===== src/rtl/mem_burst_ctrl.sv =====
// Burst front-end for a single-port data memory: write bursts from a valid/ready source,
// read bursts through a 4-entry output FIFO. Define MEM_BURST_CTRL_RANGE_CHECK_EN to reject out-of-range bursts.
module mem_burst_ctrl #(
  parameter int ADDR_W    = 16,
  parameter int DATA_W    = 32,
  parameter int LEN_W     = 8,
  parameter int MEM_DEPTH = 1024
) (
  input  logic              clk_i,
  input  logic              arst_n_i,
  input  logic              cmd_valid_i,
  output logic              cmd_ready_o,
  input  logic              cmd_write_i,
  input  logic [ADDR_W-1:0] cmd_addr_i,
  input  logic [LEN_W-1:0]  cmd_len_i,
  input  logic              wr_valid_i,
  output logic              wr_ready_o,
  input  logic [DATA_W-1:0] wr_data_i,
  output logic              rd_valid_o,
  input  logic              rd_ready_i,
  output logic [DATA_W-1:0] rd_data_o,
  output logic              rd_last_o,
  output logic              mem_we_o,
  output logic [ADDR_W-1:0] mem_addr_o,
  output logic [DATA_W-1:0] mem_wdata_o,
  output logic              mem_srst_o,
  input  logic [DATA_W-1:0] mem_rdata_i,
  output logic              busy_o,
  output logic              err_o
);

  typedef enum logic [1:0] {IDLE, WRITE, READ, DRAIN} state_t;
  localparam int FIFO_DEPTH = 4;

  state_t              r_state;
  logic [ADDR_W-1:0]   r_addr;
  logic [LEN_W:0]      r_cnt;
  logic                r_wr_ready;
  logic                r_mem_we;
  logic [ADDR_W-1:0]   r_mem_addr;
  logic [DATA_W-1:0]   r_mem_wdata;
  logic                r_mem_srst;
  logic                r_rd_req;
  logic                r_rd_req_last;
  logic                r_rd_pend;
  logic                r_rd_pend_last;
  logic [DATA_W-1:0]   r_fifo_data [FIFO_DEPTH];
  logic                r_fifo_last [FIFO_DEPTH];
  logic [1:0]          r_wr_ptr;
  logic [1:0]          r_rd_ptr;
  logic [2:0]          r_fifo_cnt;

  logic                w_cmd_fire;
  logic                w_reject;
  logic                w_wr_fire;
  logic                w_push;
  logic                w_pop;
  logic [1:0]          w_in_flight;
  logic [3:0]          w_occ;
  logic                w_issue;
  logic                w_last_beat;
  logic [ADDR_W-1:0]   w_addr_next;

  assign cmd_ready_o = arst_n_i & (r_state == IDLE);
  assign w_cmd_fire  = cmd_valid_i & cmd_ready_o;
  assign w_wr_fire   = wr_valid_i & r_wr_ready;
  assign w_push      = r_rd_pend;
  assign w_pop       = rd_valid_o & rd_ready_i;
  assign w_in_flight = {1'b0, r_rd_req} + {1'b0, r_rd_pend};
  // Credit check counts data already buffered plus data still in the memory pipeline.
  assign w_occ       = {1'b0, r_fifo_cnt} + {2'b00, w_in_flight} - {3'b000, w_pop};
  assign w_issue     = (r_state == READ) && (w_occ < 4'(FIFO_DEPTH));
  assign w_last_beat = (r_cnt == (LEN_W+1)'(1));
  assign w_addr_next = (r_addr == ADDR_W'(MEM_DEPTH-1)) ? '0 : r_addr + 1'b1;

`ifdef MEM_BURST_CTRL_RANGE_CHECK_EN
  logic              r_err;
  logic [ADDR_W:0]   w_end;
  assign w_end    = {1'b0, cmd_addr_i} + (ADDR_W+1)'(cmd_len_i);
  assign w_reject = w_cmd_fire && (w_end >= (ADDR_W+1)'(MEM_DEPTH));

  always_ff @(posedge clk_i or negedge arst_n_i) begin
    if (!arst_n_i) r_err <= 1'b0;
    else           r_err <= w_reject;
  end
  assign err_o = r_err;
`else
  assign w_reject = 1'b0;
  assign err_o    = 1'b0;
`endif

  always_ff @(posedge clk_i or negedge arst_n_i) begin
    if (!arst_n_i) begin
      r_state       <= IDLE;
      r_addr        <= '0;
      r_cnt         <= '0;
      r_wr_ready    <= 1'b0;
      r_mem_we      <= 1'b0;
      r_mem_addr    <= '0;
      r_mem_wdata   <= '0;
      r_mem_srst    <= 1'b1;
      r_rd_req      <= 1'b0;
      r_rd_req_last <= 1'b0;
    end else begin
      // NOTE: non-blocking defaults first; a later assignment in the same block overrides them.
      r_mem_we      <= 1'b0;
      r_rd_req      <= 1'b0;
      r_rd_req_last <= 1'b0;
      case (r_state)
        IDLE: begin
          if (w_cmd_fire && !w_reject) begin
            r_addr     <= cmd_addr_i;
            r_cnt      <= {1'b0, cmd_len_i} + (LEN_W+1)'(1);
            r_mem_srst <= 1'b0;
            if (cmd_write_i) begin
              r_state    <= WRITE;
              r_wr_ready <= 1'b1;
            end else begin
              r_state    <= READ;
            end
          end
        end
        WRITE: begin
          if (w_wr_fire) begin
            r_mem_we    <= 1'b1;
            r_mem_addr  <= r_addr;
            r_mem_wdata <= wr_data_i;
            r_addr      <= w_addr_next;
            r_cnt       <= r_cnt - 1'b1;
            if (w_last_beat) begin
              r_state    <= IDLE;
              r_wr_ready <= 1'b0;
              r_mem_srst <= 1'b1;
            end
          end
        end
        READ: begin
          if (w_issue) begin
            r_mem_addr    <= r_addr;
            r_rd_req      <= 1'b1;
            r_rd_req_last <= w_last_beat;
            r_addr        <= w_addr_next;
            r_cnt         <= r_cnt - 1'b1;
            if (w_last_beat) r_state <= DRAIN;
          end
        end
        DRAIN: begin
          if (!r_rd_req && !r_rd_pend && (r_fifo_cnt == 3'd0)) begin
            r_state    <= IDLE;
            r_mem_srst <= 1'b1;
          end
        end
        default: r_state <= IDLE;
      endcase
    end
  end

  // Second pipeline stage: the memory presents the requested word during this cycle.
  always_ff @(posedge clk_i or negedge arst_n_i) begin
    if (!arst_n_i) begin
      r_rd_pend      <= 1'b0;
      r_rd_pend_last <= 1'b0;
    end else begin
      r_rd_pend      <= r_rd_req;
      r_rd_pend_last <= r_rd_req_last;
    end
  end

  always_ff @(posedge clk_i or negedge arst_n_i) begin
    if (!arst_n_i) begin
      // NOTE: the four FIFO entries are reset so rd_data_o/rd_last_o read as zero out of reset.
      for (int i = 0; i < FIFO_DEPTH; i++) begin
        r_fifo_data[i] <= '0;
        r_fifo_last[i] <= 1'b0;
      end
      r_wr_ptr   <= '0;
      r_rd_ptr   <= '0;
      r_fifo_cnt <= '0;
    end else begin
      if (w_push) begin
        r_fifo_data[r_wr_ptr] <= mem_rdata_i;
        r_fifo_last[r_wr_ptr] <= r_rd_pend_last;
        r_wr_ptr              <= r_wr_ptr + 1'b1;
      end
      if (w_pop) r_rd_ptr <= r_rd_ptr + 1'b1;
      case ({w_push, w_pop})
        2'b10:   r_fifo_cnt <= r_fifo_cnt + 1'b1;
        2'b01:   r_fifo_cnt <= r_fifo_cnt - 1'b1;
        default: r_fifo_cnt <= r_fifo_cnt;
      endcase
    end
  end

  assign rd_valid_o  = (r_fifo_cnt != 3'd0);
  assign rd_data_o   = r_fifo_data[r_rd_ptr];
  assign rd_last_o   = r_fifo_last[r_rd_ptr];
  assign wr_ready_o  = r_wr_ready;
  assign mem_we_o    = r_mem_we;
  assign mem_addr_o  = r_mem_addr;
  assign mem_wdata_o = r_mem_wdata;
  assign mem_srst_o  = r_mem_srst;
  assign busy_o      = (r_state != IDLE);

endmodule


===== config.mk =====
export PLATFORM = asap7
export DESIGN_NAME = mem_burst_ctrl
export DESIGN_NICKNAME = d
export VERILOG_FILES = /design/src/rtl/mem_burst_ctrl.sv
export SDC_FILE = /design/constraint.sdc
export NUM_CORES = 1
export LEC_CHECK = 0
export ABC_AREA = 1
export BUFFER_PORTS_ARGS = -buffer_cell BUFx2_ASAP7_75t_R
export CAP_MARGIN = 20
export CORE_MARGIN = 0.5
export CORE_UTILIZATION = 60
export CORNER = BC
export CTS_CLUSTER_SIZE = 14
export DETAILED_ROUTE_END_ITERATION = 12
export GPL_TIMING_DRIVEN = 0
export PLACE_DENSITY = 0.9
export SLEW_MARGIN = 20
export SYNTH_ARGS = -nofsm -noshare
export SYNTH_HDL_FRONTEND = slang
export SYNTH_SLANG_ARGS = --single-unit
export TNS_END_PERCENT = 100

===== constraint.sdc =====
# times in ps, capacitances in fF
create_clock -name clk_i -period 420 [get_ports clk_i]
set_input_delay 21 -clock clk_i [delete_from_list [all_inputs] [get_ports clk_i]]
set_output_delay 21 -clock clk_i [all_outputs]
set_load 2 [all_outputs]

---- Word-level counts from Yosys, hierarchy flattened ----
Cells that the tools add are included.
word-level totals
  flip-flop bits (word level) ............. 221
  word-level logic and storage cells ...... 127
cells by class
  $add $sub $neg .......................... 10
  order comparisons ....................... 4
  equality and inequality tests ........... 14
  multiplexer cells ....................... 49
  bitwise operators ....................... 6
  reductions and logical operators ........ 21
operators with widths
  cell                                                                      count
  128-bit bitwise mux                                                       1
  16-bit 2-to-1 mux                                                         6
  32-bit 2-to-1 mux                                                         3
  32-bit binary-select mux with 2-bit select                                1
  32-bit demux with 2-bit select                                            1
  16-bit one-hot mux with 3 select lines                                    1
  16-bit one-hot mux with 2 select lines                                    1
  9-bit 2-to-1 mux                                                          3
  9-bit one-hot mux with 3 select lines                                     1
  1-bit 2-to-1 mux                                                          17
  16-bit by 1-bit adder with 16-bit output (second input constant)          1
  16-bit by 10-bit equality test with 1-bit output (second input constant)  1
  2-bit 2-to-1 mux                                                          7
  2-bit inequality test (second input constant)                             7
  5-bit AND reduction                                                       2
  8-bit by 1-bit adder with 9-bit output (second input constant)            1
  9-bit by 1-bit equality test with 1-bit output (second input constant)    1
  3-bit nonzero test                                                        3
  9-bit by 1-bit subtractor with 9-bit output (second input constant)       1
  2-bit one-hot mux with 4 select lines                                     1
  2-bit nonzero test                                                        4
  2-bit equality test (second input constant)                               3
  3-bit greater-or-equal comparator (second input constant)                 2
  2-bit inverter with 3-bit output                                          2
  24 further kinds                                                          33

---- Longest topological paths before layout ----
Gate-level depths: netlist (run 1).
  depth in word-level cells ............... 7
  mapped depth ............................ 11

---- Worst setup path after synthesis (run 1) ----
No wires, ideal clock.
  path kind ............................... reg2reg
  from .................................... reg r_fifo_cnt[2]
  to ...................................... reg r_cnt[6]
  setup time .............................. 14.7 ps
  arrival time ............................ 203.4 ps
  required time ........................... 405.3 ps
  slack ................................... 202.0 ps
  stages on the path, launching flop included .. 9
  buffers on the path ..................... 1
  cell sequence ........................... DFFASRHQNx1 -> NAND2x2 -> OAI21x1 -> XOR2x1 -> AOI21x1 -> OAI21x1 -> AOI21x1 -> BUFx2 -> AO21x2
between the ends
  longest elaborated chain between the ends .. 7
  elaborated cells on any way between the ends .. 8
  classes of those cells .................. add/sub: 2; order compare: 1; eq/ne: 1; bitwise: 1; reduce/logical: 3
RTL lines
  item                                                                            RTL line  text
  start, declared                                                                 51        logic [2:0] r_fifo_cnt;
  start signal, assigned                                                          187       2'b10: r_fifo_cnt <= r_fifo_cnt + 1'b1;
  start signal, assigned                                                          188       2'b01: r_fifo_cnt <= r_fifo_cnt - 1'b1;
  start signal, assigned                                                          189       default: r_fifo_cnt <= r_fifo_cnt;
  branches (longest 2 deep; another with 3-bit by 2-bit adder with 4-bit output)  -
  4-bit by 1-bit subtractor with 4-bit output (*)                                 71        assign w_occ = {1'b0, r_fifo_cnt} + {2'b00, w_in_flight} - {3'b000, w_pop};
  4-bit by 3-bit less-than comparator with 1-bit output (*)                       72        assign w_issue = (r_state == READ) && (w_occ < 4'(FIFO_DEPTH));
  1-bit logical AND (*)                                                           72
  2-bit inequality test (no source line) (*)                                      -
  4-bit AND reduction (no source line) (*)                                        -
  end signal, assigned                                                            113       r_cnt <= {1'b0, cmd_len_i} + (LEN_W+1)'(1);
  end signal, assigned                                                            129       r_cnt <= r_cnt - 1'b1;
  end signal, assigned                                                            143       r_cnt <= r_cnt - 1'b1;
  end, declared                                                                   37        logic [LEN_W:0] r_cnt;
Every way passes the cells marked *.
A chain may end at the register's enable or synchronous reset.

---- Worst setup path after layout (run 1) ----
  from .................................... reg r_rd_ptr[0]
  to ...................................... out rd_data_o[0]
between the ends
  longest elaborated chain between the ends .. 4
RTL lines
  item                                                    RTL line  text
  start, declared                                         50        logic [1:0] r_rd_ptr;
  start signal, assigned                                  185       if (w_pop) r_rd_ptr <= r_rd_ptr + 1'b1;
  2-bit inverter with 3-bit output (implied by the code)  195       assign rd_data_o = r_fifo_data[r_rd_ptr];
  32-bit binary-select mux with 2-bit select              195
  32-bit 2-to-1 mux (implied by the code) (2 in a row)    195
  end, declared                                           21        output logic [DATA_W-1:0] rd_data_o,
Every way passes these cells. The select of a mux whose other input is x is not followed.

==> summary.md, run 1 <==
| Metric | Value |
|---|---|
| Design Area, Final | 220 sq um |
| Top FF cell, synth | DFFASRHQNx1 |
| Gr ovfl total | 0 |
| Port buffer count | 180 |
| Max Freq | 3.64 GHz |
| Status | complete, no violations |
| Placed Area | 194 sq um |
| Post-Layout Cell Count | 2008 |
| Setup slack, reg-to-reg | 164 ps |
| Initial core utilization | 61.0% |
| Global-route wire length before repair | 6.37 mm |
| Reg clk slew, reported paths | 12 ps |
| Setup-failing EPs final | 0 |
| Peak supply drop | 10.7 mV |
| Critical path fanouts, max | 10 |
| Warnings, synthesis | 1 |
| Synth Cell Area | between 150 and 200 sq um |
| Top cells by area, synth | DFFASRHQNx1, AO21x1, NOR2x1, NAND2x1, OA21x2 |
| WHS Endpoint | r_addr[12] |
| Hold Path Stages | 7 |
| Row count | slightly above 60 |
| Crit Path Class | flop to output pin |
| Reg2Reg Depth | 9 |
| Top cell type's share of synthesized area | roughly half |
| Hold Path Class | input port to flop |
| Clk sinks | 221 |
| Cell taking the most area after synthesis | DFFASRHQNx1 |
| Netlist cell types | 35 |
| RePlAce Congestion | 0.569 |
| Leakage Power | 105 nW |
| Die area | approximately 310 sq um |
| Via Count | 13641 |
| Total wire length | 4.05 mm |
| WL/cell | 2.02 microns |
| Vias per inst | 6.79 |
| Syn Inst Count | around 1200 |
| Largest net degree at the start of global routing | 86 |
| Drt drc | 0 |
| CP required | 399 ps |
| Crit path launch type | flop |
| Htree depth | 1 |
| Hpwl dp | 2.46 mm |
| Die W | 17.7 microns |
| Hold Crit Start | cmd_addr_i[12] |
| TritonRoute pass-1 iters | 4 |
| Slew margin rel. | 39.7% |
| Worst Path Arrival | between 200 and 300 ps |
| Clock Skews | 5.34 ps |
| Vias in the first global route | 12976 |
| Ratio of cells with drive above 1 in the final layout | 38.6% |
| PwrDens | 22100 nW/um^2 |
| Final Hold Fails | 0 |
| Number of nets with antenna violations after routing | 0 |
| CTS tree | built |
| Final WS setup | 145 ps |
| Slew Viols, Final | 0 |
| Drt initial violations | 280 |
| Die Ht | 17.7 microns |
| Fin crit period | approximately 270 ps |
| Synth Area per Inst | 0.143 sq um |
| Crit share post-route | 65.5% |
| Unrepaired setup endpoints after global routing | false |
| Ys async rst share | 100% |
| Maxcap violations | 0 |
| Diodes inserted | 0 |
| Fill cells | approximately 1200 |
| Worst R2R Start | r_state[1] |
| Worst skew pair latency | 71 ps |
| Global-route usage over all layers | 15.9% |
| R2r endpoint | r_addr[10] |
| Core Box Area | 273 sq um |
| Final #Nets | 1969 |
| Synth Register Bits | 221 |
| Worst slack at placement | roughly 170 ps |
| Slew @ Worst Pin | 193 ps |
| Num CTS Buffers | 25 |
| Max Buffers Root-to-Sink | 3 |
| CTS Root Cell | BUFx4 |
| Sequential share of the synthesized area | roughly half |
| CP Capture Type | output pin |
| Area Growth Syn to Fin | 32.1% |
| Ports | 182 |
| Inst Count DP | 1689 |
## through the flow
step | setup TNS, ps | util, % | hold WS (ps) | total power [mW]
3_3_place_gp | -2039 | 70.7 | 31.1 | 4.06
5_1_grt | 0 | 80.6 | 0.486 | 5.00
4_1_cts | 0 | 80.6 | 0.110 | 4.81
2_1_floorplan | 0 | - | -4.79 | 3.60
3_5_place_dp | 0 | 71.0 | 32.5 | 4.09
6_report | 0 | 80.6 | 2.23 | 4.87
## registers in the layout, summed over array words and instances (netlist names)
register and count:
mem_addr_o 16, mem_srst_o 1, mem_we_o 1, r_state 2, r_fifo_last 4, r_rd_req_last 1, r_rd_pend 1, r_fifo_data 128
r_rd_req 1, r_cnt 9, r_fifo_cnt 3, mem_wdata_o 32, r_rd_ptr 2, wr_ready_o 1, r_addr 16, r_rd_pend_last 1
r_wr_ptr 2
## cells by family after synthesis
| group | count (synthesis) | share of synthesized area [%] |
|---|---|---|
| AO/OA/AOI/OAI | 400 | 22.4 |
| XOR/XNOR | 20 | 1.93 |
| buffers and inverters | 178 | 6.39 |
| flip-flops | 221 | 50.3 |
| other | 2 | 0.0525 |
| AND/OR/NAND/NOR | 343 | 19.0 |
## Yosys cell counts (2+ instances only)
master       count
BUFx2           72
NAND2x2          4
NOR3x1           5
NOR2x2           5
AND4x1           2
XOR2x2          17
BUFx6f           5
AO21x1         284
DFFASRHQNx1    221
NAND2x1        116
OA21x2          78
AND3x1          40
XNOR2x2          2
OAI21x1         12
AO21x2           6
AOI21x1         17
BUFx3            2
AND2x2          28
INVx1           95
NAND3x1          8
NOR2x1         131
## worst max-delay path, cell delays in order, from the launching register on
cell and delay, ps:
DFFASRHQNx1 38, BUFx2 24, INVx1 21, BUFx2 31
AO21x1 20, AO21x1 17, NAND2x1 12, BUFx2 17
## worst max-delay path by stage
stage	start	to	slack (ps)	depth (start not counted)
floorplan	r_fifo_cnt[2]	r_cnt[6]	202	8
global placement	arst_n_i	r_cnt[7]	-77	7
detailed placement	arst_n_i	r_addr[15]	170	11
CTS	r_rd_ptr[0]	rd_data_o[0]	147	7
global route	r_rd_ptr[0]	rd_data_o[0]	137	7
finish	r_rd_ptr[0]	rd_data_o[0]	145	7
## cell type report
| type | instances | area (sq um) | area share [%] |
|---|---|---|---|
| Multi-Input combinational cell | 763 | 72.1 | 32.8 |
| Clock buffer | 37 | 5.50 | 2.50 |
| Inverter | 98 | 4.37 | 1.99 |
| Clock inverter | 1 | 0.0729 | 0.0331 |
| Tap cell | 122 | 3.56 | 1.62 |
| Timing Repair Buffer | 464 | 34.7 | 15.8 |
| Tie cell | 222 | 9.71 | 4.41 |
| Sequential cell | 221 | 83.8 | 38.1 |
| Buffer | 80 | 6.27 | 2.85 |
## repair_timing
| item | 4_1_cts | 5_1_grt |
|---|---|---|
| endpoints found under the hold margin | 284 | 2 |
| setup buffers | 0 | 0 |
| hold buffers | 280 | 1 |
## power breakdown
group	total (mW)	switching, mW	internal, mW
combinational	2.67	1.33	1.35
sequential	1.60	0.282	1.32
clock	0.595	0.268	0.326
## placed cells by master, fill, tap and decap left out, types with 17 or more instances in the layout
cell	n
NOR2x1	131
AO21x1	284
OA21x2	78
DFFASRHQNx1	221
BUFx2	539
AND2x2	28
BUFx8	26
XOR2x2	17
NAND2x1	116
INVx1	95
AOI21x1	17
TIEHIx1	221
AND3x1	40
## per-layer routing
| layer | vias to the layer above | wire length (microns) | track usage (%) |
|---|---|---|---|
| M1 | 4986 | - | - |
| M2 | 7219 | 1160 | 35.0 |
| M3 | 1265 | 2200 | 36.4 |
| M4 | 171 | 563 | 2.82 |
| M5 | 0 | 123 | 3.08 |
| M6 | 0 | 0 | 0 |
| M7 | - | 0 | 0 |
Power figures use the tool's default switching activity.
==> run 2, diff against run 1 <==
- CORE_UTILIZATION: 60 -> 58
- PLACE_DENSITY: 0.9 -> 0.88
- clock period: 420 -> 290 ps (I/O delays scaled with it)
==> summary.md, run 2 (same netlist as run 1, synthesis figures left out) <==
| Metric | Value |
|---|---|
| Worst slack at placement | 11.7 ps (-158 ps) |
| Fill cells | 1143 (-0.95%) |
| Critical path fanouts, max | 10 (unchanged) |
| Fin util | 80.0% (-0.63 points) |
| Leakage Power | 109 nW (+3.4%) |
| Global-route usage over all layers | 15.7% (-0.17 points) |
| Slew @ Worst Pin | 247 ps (+53.9 ps) |
| CP Capture Type | output pin |
| Hold_ws | 1.93 ps (-0.300 ps) |
| Register with the most flip-flops | r_fifo_data |
| Reg area | 83.8 sq um (unchanged) |
| Maxcap violations | 0 (unchanged) |
| Drt drc | 0 (unchanged) |
| Peak supply drop | 10.9 mV (+1.4%) |
| Max stage delay on crit path | 38 ps (about the same) |
| Gr ovfl total | 0 (unchanged) |
| Largest register FFs | 128 (unchanged) |
| Cell family with most CP delay | buffers and inverters |
| Bufs and invs on worst path | 4 (unchanged) |
| PostCTS Resize Cnt | 0 |
| Final WS setup | 20.3 ps (-125 ps) |
| Die W | 17.9 microns (+1.6%) |
| Fin crit period | around 270 ps |
| PwrDens | 32000 nW/um^2 (+45%) |
| Ratio of cells with drive above 1 in the final layout | 41.3% (+2.7 points) |
| Clk sinks | 221 (unchanged) |
| Via Count | 14412 (+5.7%) |
| WL/cell | 2.06 microns (+2.2%) |
| Total wire length | 4.33 mm (+6.7%) |
| Crit share post-route | 93.0% |
| Die Ht | 17.9 microns (+1.6%) |
| Most frequent cells in the layout | BUFx2, AO21x1, DFFASRHQNx1, TIEHIx1, NOR2x1 |
| Final #Nets | 2054 (+4.3%) |
| Final Hold Fails | 0 (unchanged) |
| Reg clk slew, reported paths | 14 ps (+2 ps) |
| Hpwl dp | 2.49 mm (+1.3%) |
| RePlAce Congestion | 0.567 (-0.35%) |
| Number of nets with antenna violations after routing | 0 (unchanged) |
| Largest net degree at the start of global routing | 92 (+7.0%) |
| Htree depth | 1 (unchanged) |
| Crit Path Class | flop to output pin |
| Hold Path Class | input port to flop |
| Die area | 322 sq um (+3.2%) |
| Diodes inserted | 0 (unchanged) |
| Initial core utilization | 58.9% (-2.1 points) |
| Ports | 182 (unchanged) |
| Port buffer count | 180 (unchanged) |
| Max Buffers Root-to-Sink | 3 (unchanged) |
| Status | complete, no violations |
| Row count | 62 (+1.6%) |
| Most used cell along the critical path | BUFx2 |
| Slowest cell on crit path | DFFASRHQNx1 |
| Unrepaired setup endpoints after global routing | false |
| Worst skew pair latency | 73 ps (about the same) |
| Drt initial violations | 267 (-4.6%) |
| Postcts setup bufs | 0 (unchanged) |
| Clock Skews | 5.79 ps (+0.449 ps) |
| Worst Path Arrival | 255 ps (about the same) |
| Max Freq | around 3.7 GHz |
| Crit-path cells | BUFx2 > INVx1 > BUFx2 > AO21x1 > AO21x1 > NAND2x1 > BUFx2 |
| Most common cell after layout, fill and taps aside | BUFx2 |
| Setup-failing EPs final | 0 (unchanged) |
| Area Growth Syn to Fin | 35.8% |
| Vias in the first global route | 13567 (+4.6%) |
| CP required | 276 ps (-123 ps) |
| Global-route wire length before repair | 6.60 mm (+3.6%) |
| TritonRoute pass-1 iters | 4 (unchanged) |
| Core Box Area | 283 sq um (+3.6%) |
| Num CTS Buffers | 26 (+4.0%) |
| Slew Viols, Final | 0 (unchanged) |
| CTS Root Cell | BUFx4 |
| Crit path launch type | flop |
| Vias per inst | 6.87 (+1.2%) |
| CTS tree | built |
| Multi-input logic area | 72.1 sq um (unchanged) |
| Slew margin rel. | 22.9% (-17 points) |
==> run 2: changes by cell type in the layout (fill, tap and decap cells not counted), sizes merged <==
cell / change
BUF: +87
==> run 2: worst paths after layout <==
check,slack [ps],depth (start not counted),to,startpoint
max in group asynchronous,169,8,mem_srst_o,arst_n_i
worst max-delay path,20,7,rd_data_o[30],r_rd_ptr[0]
min in group asynchronous,15,7,r_fifo_data[86],arst_n_i
worst min-delay path,2,6,r_addr[7],cmd_addr_i[7]
worst min register to register,27,1,r_rd_pend_last,r_rd_req_last
worst max register to register,23,10,r_addr[14],r_state[1]
==> run 2: stage by stage <==
step	cell area, sq um	cells	total power, mW	setup TNS [ps]
after detailed placement	194	1690	5.93	0
after global routing	226	2097	7.44	0
after global placement	193	1688	5.88	-7338
final	226	2097	7.25	0
after floorplan	176	1384	5.22	0
after CTS	225	2078	7.12	0
==> run 2: timing repair <==
action,in CTS,in global routing
endpoints found under the hold margin,348,10
endpoints found under the setup margin,0,2
hold buffers,347,18
==> run 2: per-layer routing <==
layer,wire (microns),global-route usage (%),vias to the layer above,share of wire (%)
M1,-,-,5157,-
M2,1240,34.2,7668,29
M3,2350,36.1,1403,54
M4,600,3.16,184,14
M5,136,2.89,0,3.1
M6,0,0,0,0
M7,0,0,-,0
==> run 2: area by class of cell <==
class                      count  share of cell area [%]
tie                          222                    4.29
inverter                      98                    1.93
sequential                   221                    37.0
timing repair buffer         548                    17.9
clock inverter                 1                  0.0322
clock buffer                  40                    2.54
multi-input combinational    763                    31.9
buffer                        80                    2.77
tap                          124                    1.60
==> run 2: where the power goes <==
group          internal, mW  switching, mW
clock network         0.490          0.397
logic                  2.06           1.99
registers              1.91          0.414
==> run 2: worst min-delay path: stages <==
cell and delay [ps]:
BUFx2 10, BUFx2 12, BUFx2 12, AND2x2 13
AO21x1 12, AO21x1 13
==> run 3, diff against run 2 <==
- CORE_UTILIZATION: 58 -> 39
- CTS_CLUSTER_SIZE: 14 -> 24
- MAX_ROUTING_LAYER: unset -> M5
- PLACE_DENSITY: 0.88 -> 0.66
==> summary.md, run 3 (same netlist as run 1, synthesis figures left out) <==
| Metric | Value |
|---|---|
| Status | complete, no violations |
| Via Count | 13403 (-7.0%) |
| R2r endpoint | r_addr[10] |
| M3 GRT Util | 22.5% (-14 points) |
| Gr ovfl total | 0 (unchanged) |
| Ports | 182 (unchanged) |
| Final #Nets | 2074 (+0.97%) |
| Largest register FFs | 128 (unchanged) |
| Global-route usage over all layers | 13.2% (-2.5 points) |
| Core Box Area | 423 sq um (+50%) |
| Vias in the first global route | 13041 (-3.9%) |
| Diodes inserted | 0 (unchanged) |
| Fin util | 54.2% (-26 points) |
| Die area | 470 sq um (+46%) |
| Crit share post-route | 95.1% (+2.1 points) |
| Largest net degree at the start of global routing | 71 (-23%) |
| Reg2Reg Depth | 10 (unchanged) |
| Final WS setup | 14.2 ps (-6.06 ps) |
| Worst slack at placement | 26.3 ps (+14.7 ps) |
| RePlAce Congestion | 0.620 (+9.3%) |
| Worst R2R Start | r_state[1] |
| Die Ht | 21.7 microns (+21%) |
| Clk sinks | 221 (unchanged) |
| Setup slack, reg-to-reg | 27 ps (+4 ps) |
| M4 GRT Util | 2.22% (-0.93 points) |
| WL/cell | 1.87 microns (-9.3%) |
| Number of nets with antenna violations after routing | 0 (unchanged) |
| Setup-failing EPs final | 0 (unchanged) |
| Hpwl dp | 2.66 mm (+6.9%) |
| Most frequent cells in the layout | BUFx2, AO21x1, DFFASRHQNx1, TIEHIx1, NOR2x1 |
| Htree depth | 1 (unchanged) |
| CTS Root Cell | BUFx4 |
| CP Capture Type | output pin |
| Crit path launch type | flop |
| Fin crit period | 276 ps (+6.06 ps) |
| Fill cells | 2195 (+92%) |
| Vias per inst | 6.24 (-9.2%) |
| Total negative slack | 0 ps (unchanged) |
| PwrDens | 31700 nW/um^2 (-1.1%) |
| Placed Area | 195 sq um (+0.59%) |
| Most common cell after layout, fill and taps aside | BUFx2 |
| Slew margin rel. | 38.8% (+16 points) |
| Critical path fanouts, max | 10 (unchanged) |
| Tot Pwr | 7.28 mW (+0.36%) |
| Busiest grt layer | M2 |
| Slew Viols, Final | 0 (unchanged) |
| Drt initial violations | 216 (-19%) |
| Clock Skews | 4.76 ps (-1.03 ps) |
| Row count | 76 (+23%) |
| TritonRoute pass-1 iters | 4 (unchanged) |
| Leakage Power | 111 nW (+1.8%) |
| Register with the most flip-flops | r_fifo_data |
| Ratio of cells with drive above 1 in the final layout | 42.0% (+0.68 points) |
| Crit Path Class | flop to output pin |
| M2 Resource Use GR | 22.9% (-11 points) |
| WHS Endpoint | r_fifo_data[88] |
| Postcts setup bufs | 0 (unchanged) |
| Hold Path Stages | 6 (unchanged) |
| Num CTS Buffers | 27 (+3.8%) |
| Global-route wire length before repair | 6.37 mm (-3.6%) |
| Hold Path Class | input port to flop |
| Worst skew pair latency | 74 ps (about the same) |
| Design Area, Final | 230 sq um (+1.4%) |
| PostCTS Resize Cnt | 0 (unchanged) |
| Max Freq | 3.63 GHz (-2.2%) |
| Max Buffers Root-to-Sink | 3 (unchanged) |
| CP required | 276 ps (about the same) |
| Final Hold Fails | 0 (unchanged) |
| Slew @ Worst Pin | 196 ps (-50.8 ps) |
| Drt drc | 0 (unchanged) |
| Maxcap violations | 0 (unchanged) |
| Post-Layout Cell Count | 2148 (+2.4%) |
| Die W | 21.7 microns (+21%) |
| Unrepaired setup endpoints after global routing | false |
| Port buffer count | 180 (unchanged) |
| Worst Path Arrival | 261 ps (+6 ps) |
| Area Growth Syn to Fin | 37.8% |
| Inst Count DP | 1719 (+1.7%) |
| CTS tree | built |
| Hold Crit Start | mem_rdata_i[24] |
| Total wire length | 4.02 mm (-7.1%) |
| Hold_ws | 5.26 ps (+3.33 ps) |
| Reg clk slew, reported paths | 12 ps (-2 ps) |
| Peak supply drop | 9.13 mV (-16%) |
| Initial core utilization | 39.4% (-20 points) |
[run 3: changes by cell type in the layout (fill, tap and decap cells not counted)]
cell / change
BUFx2: +17
BUFx8: +5
BUFx16f: +1
INVx3: -1
INVx5: +1
[run 3: cell type report]
type / count / area, sq um / share of cell area [%]
buffer: 80 / 6.27 / 2.73
clock buffer: 44 / 6.56 / 2.86
multi-input combinational: 763 / 72.1 / 31.4
inverter: 98 / 4.37 / 1.91
tie: 222 / 9.71 / 4.23
timing repair buffer: 567 / 42.3 / 18.4
sequential: 221 / 83.8 / 36.5
tap: 152 / 4.43 / 1.93
clock inverter: 1 / 0.102 / 0.0445
[run 3: what timing repair did]
item                                    in CTS  in global routing
endpoints found under the setup margin       0                 30
endpoints found under the hold margin      360                 61
hold buffers                               355                 30
[run 3: worst max-delay path, cell delays in order (launching register included)]
cell and delay, ps:
DFFASRHQNx1 39, BUFx2 24, INVx1 22, BUFx2 31
AO21x1 20, AO21x1 17, NAND2x1 12, BUFx2 18
[run 3: worst max path at each step]
stage              endpoint           from  cells past startpoint  slack, ps
3_5_place_dp     r_addr[15]       arst_n_i                     11         26
4_1_cts          r_addr[14]       arst_n_i                     15          3
2_1_floorplan      r_cnt[6]  r_fifo_cnt[2]                      8         72
3_3_place_gp       r_cnt[7]       arst_n_i                      7       -218
5_1_grt        rd_data_o[0]    r_rd_ptr[0]                      7          3
6_report       rd_data_o[0]    r_rd_ptr[0]                      7         14
[run 3: metal layers]
| layer | up-vias | wire (microns) |
|---|---|---|
| M1 | 5200 | - |
| M2 | 7303 | 1470 |
| M3 | 771 | 2090 |
| M4 | 129 | 366 |
| M5 | 0 | 92 |
| M6 | 0 | 0 |
| M7 | - | 0 |
[run 3: report_power, final]
part,internal (mW),switching [mW]
clock,0.563,0.410
combinational,2.09,1.92
sequential,1.91,0.393
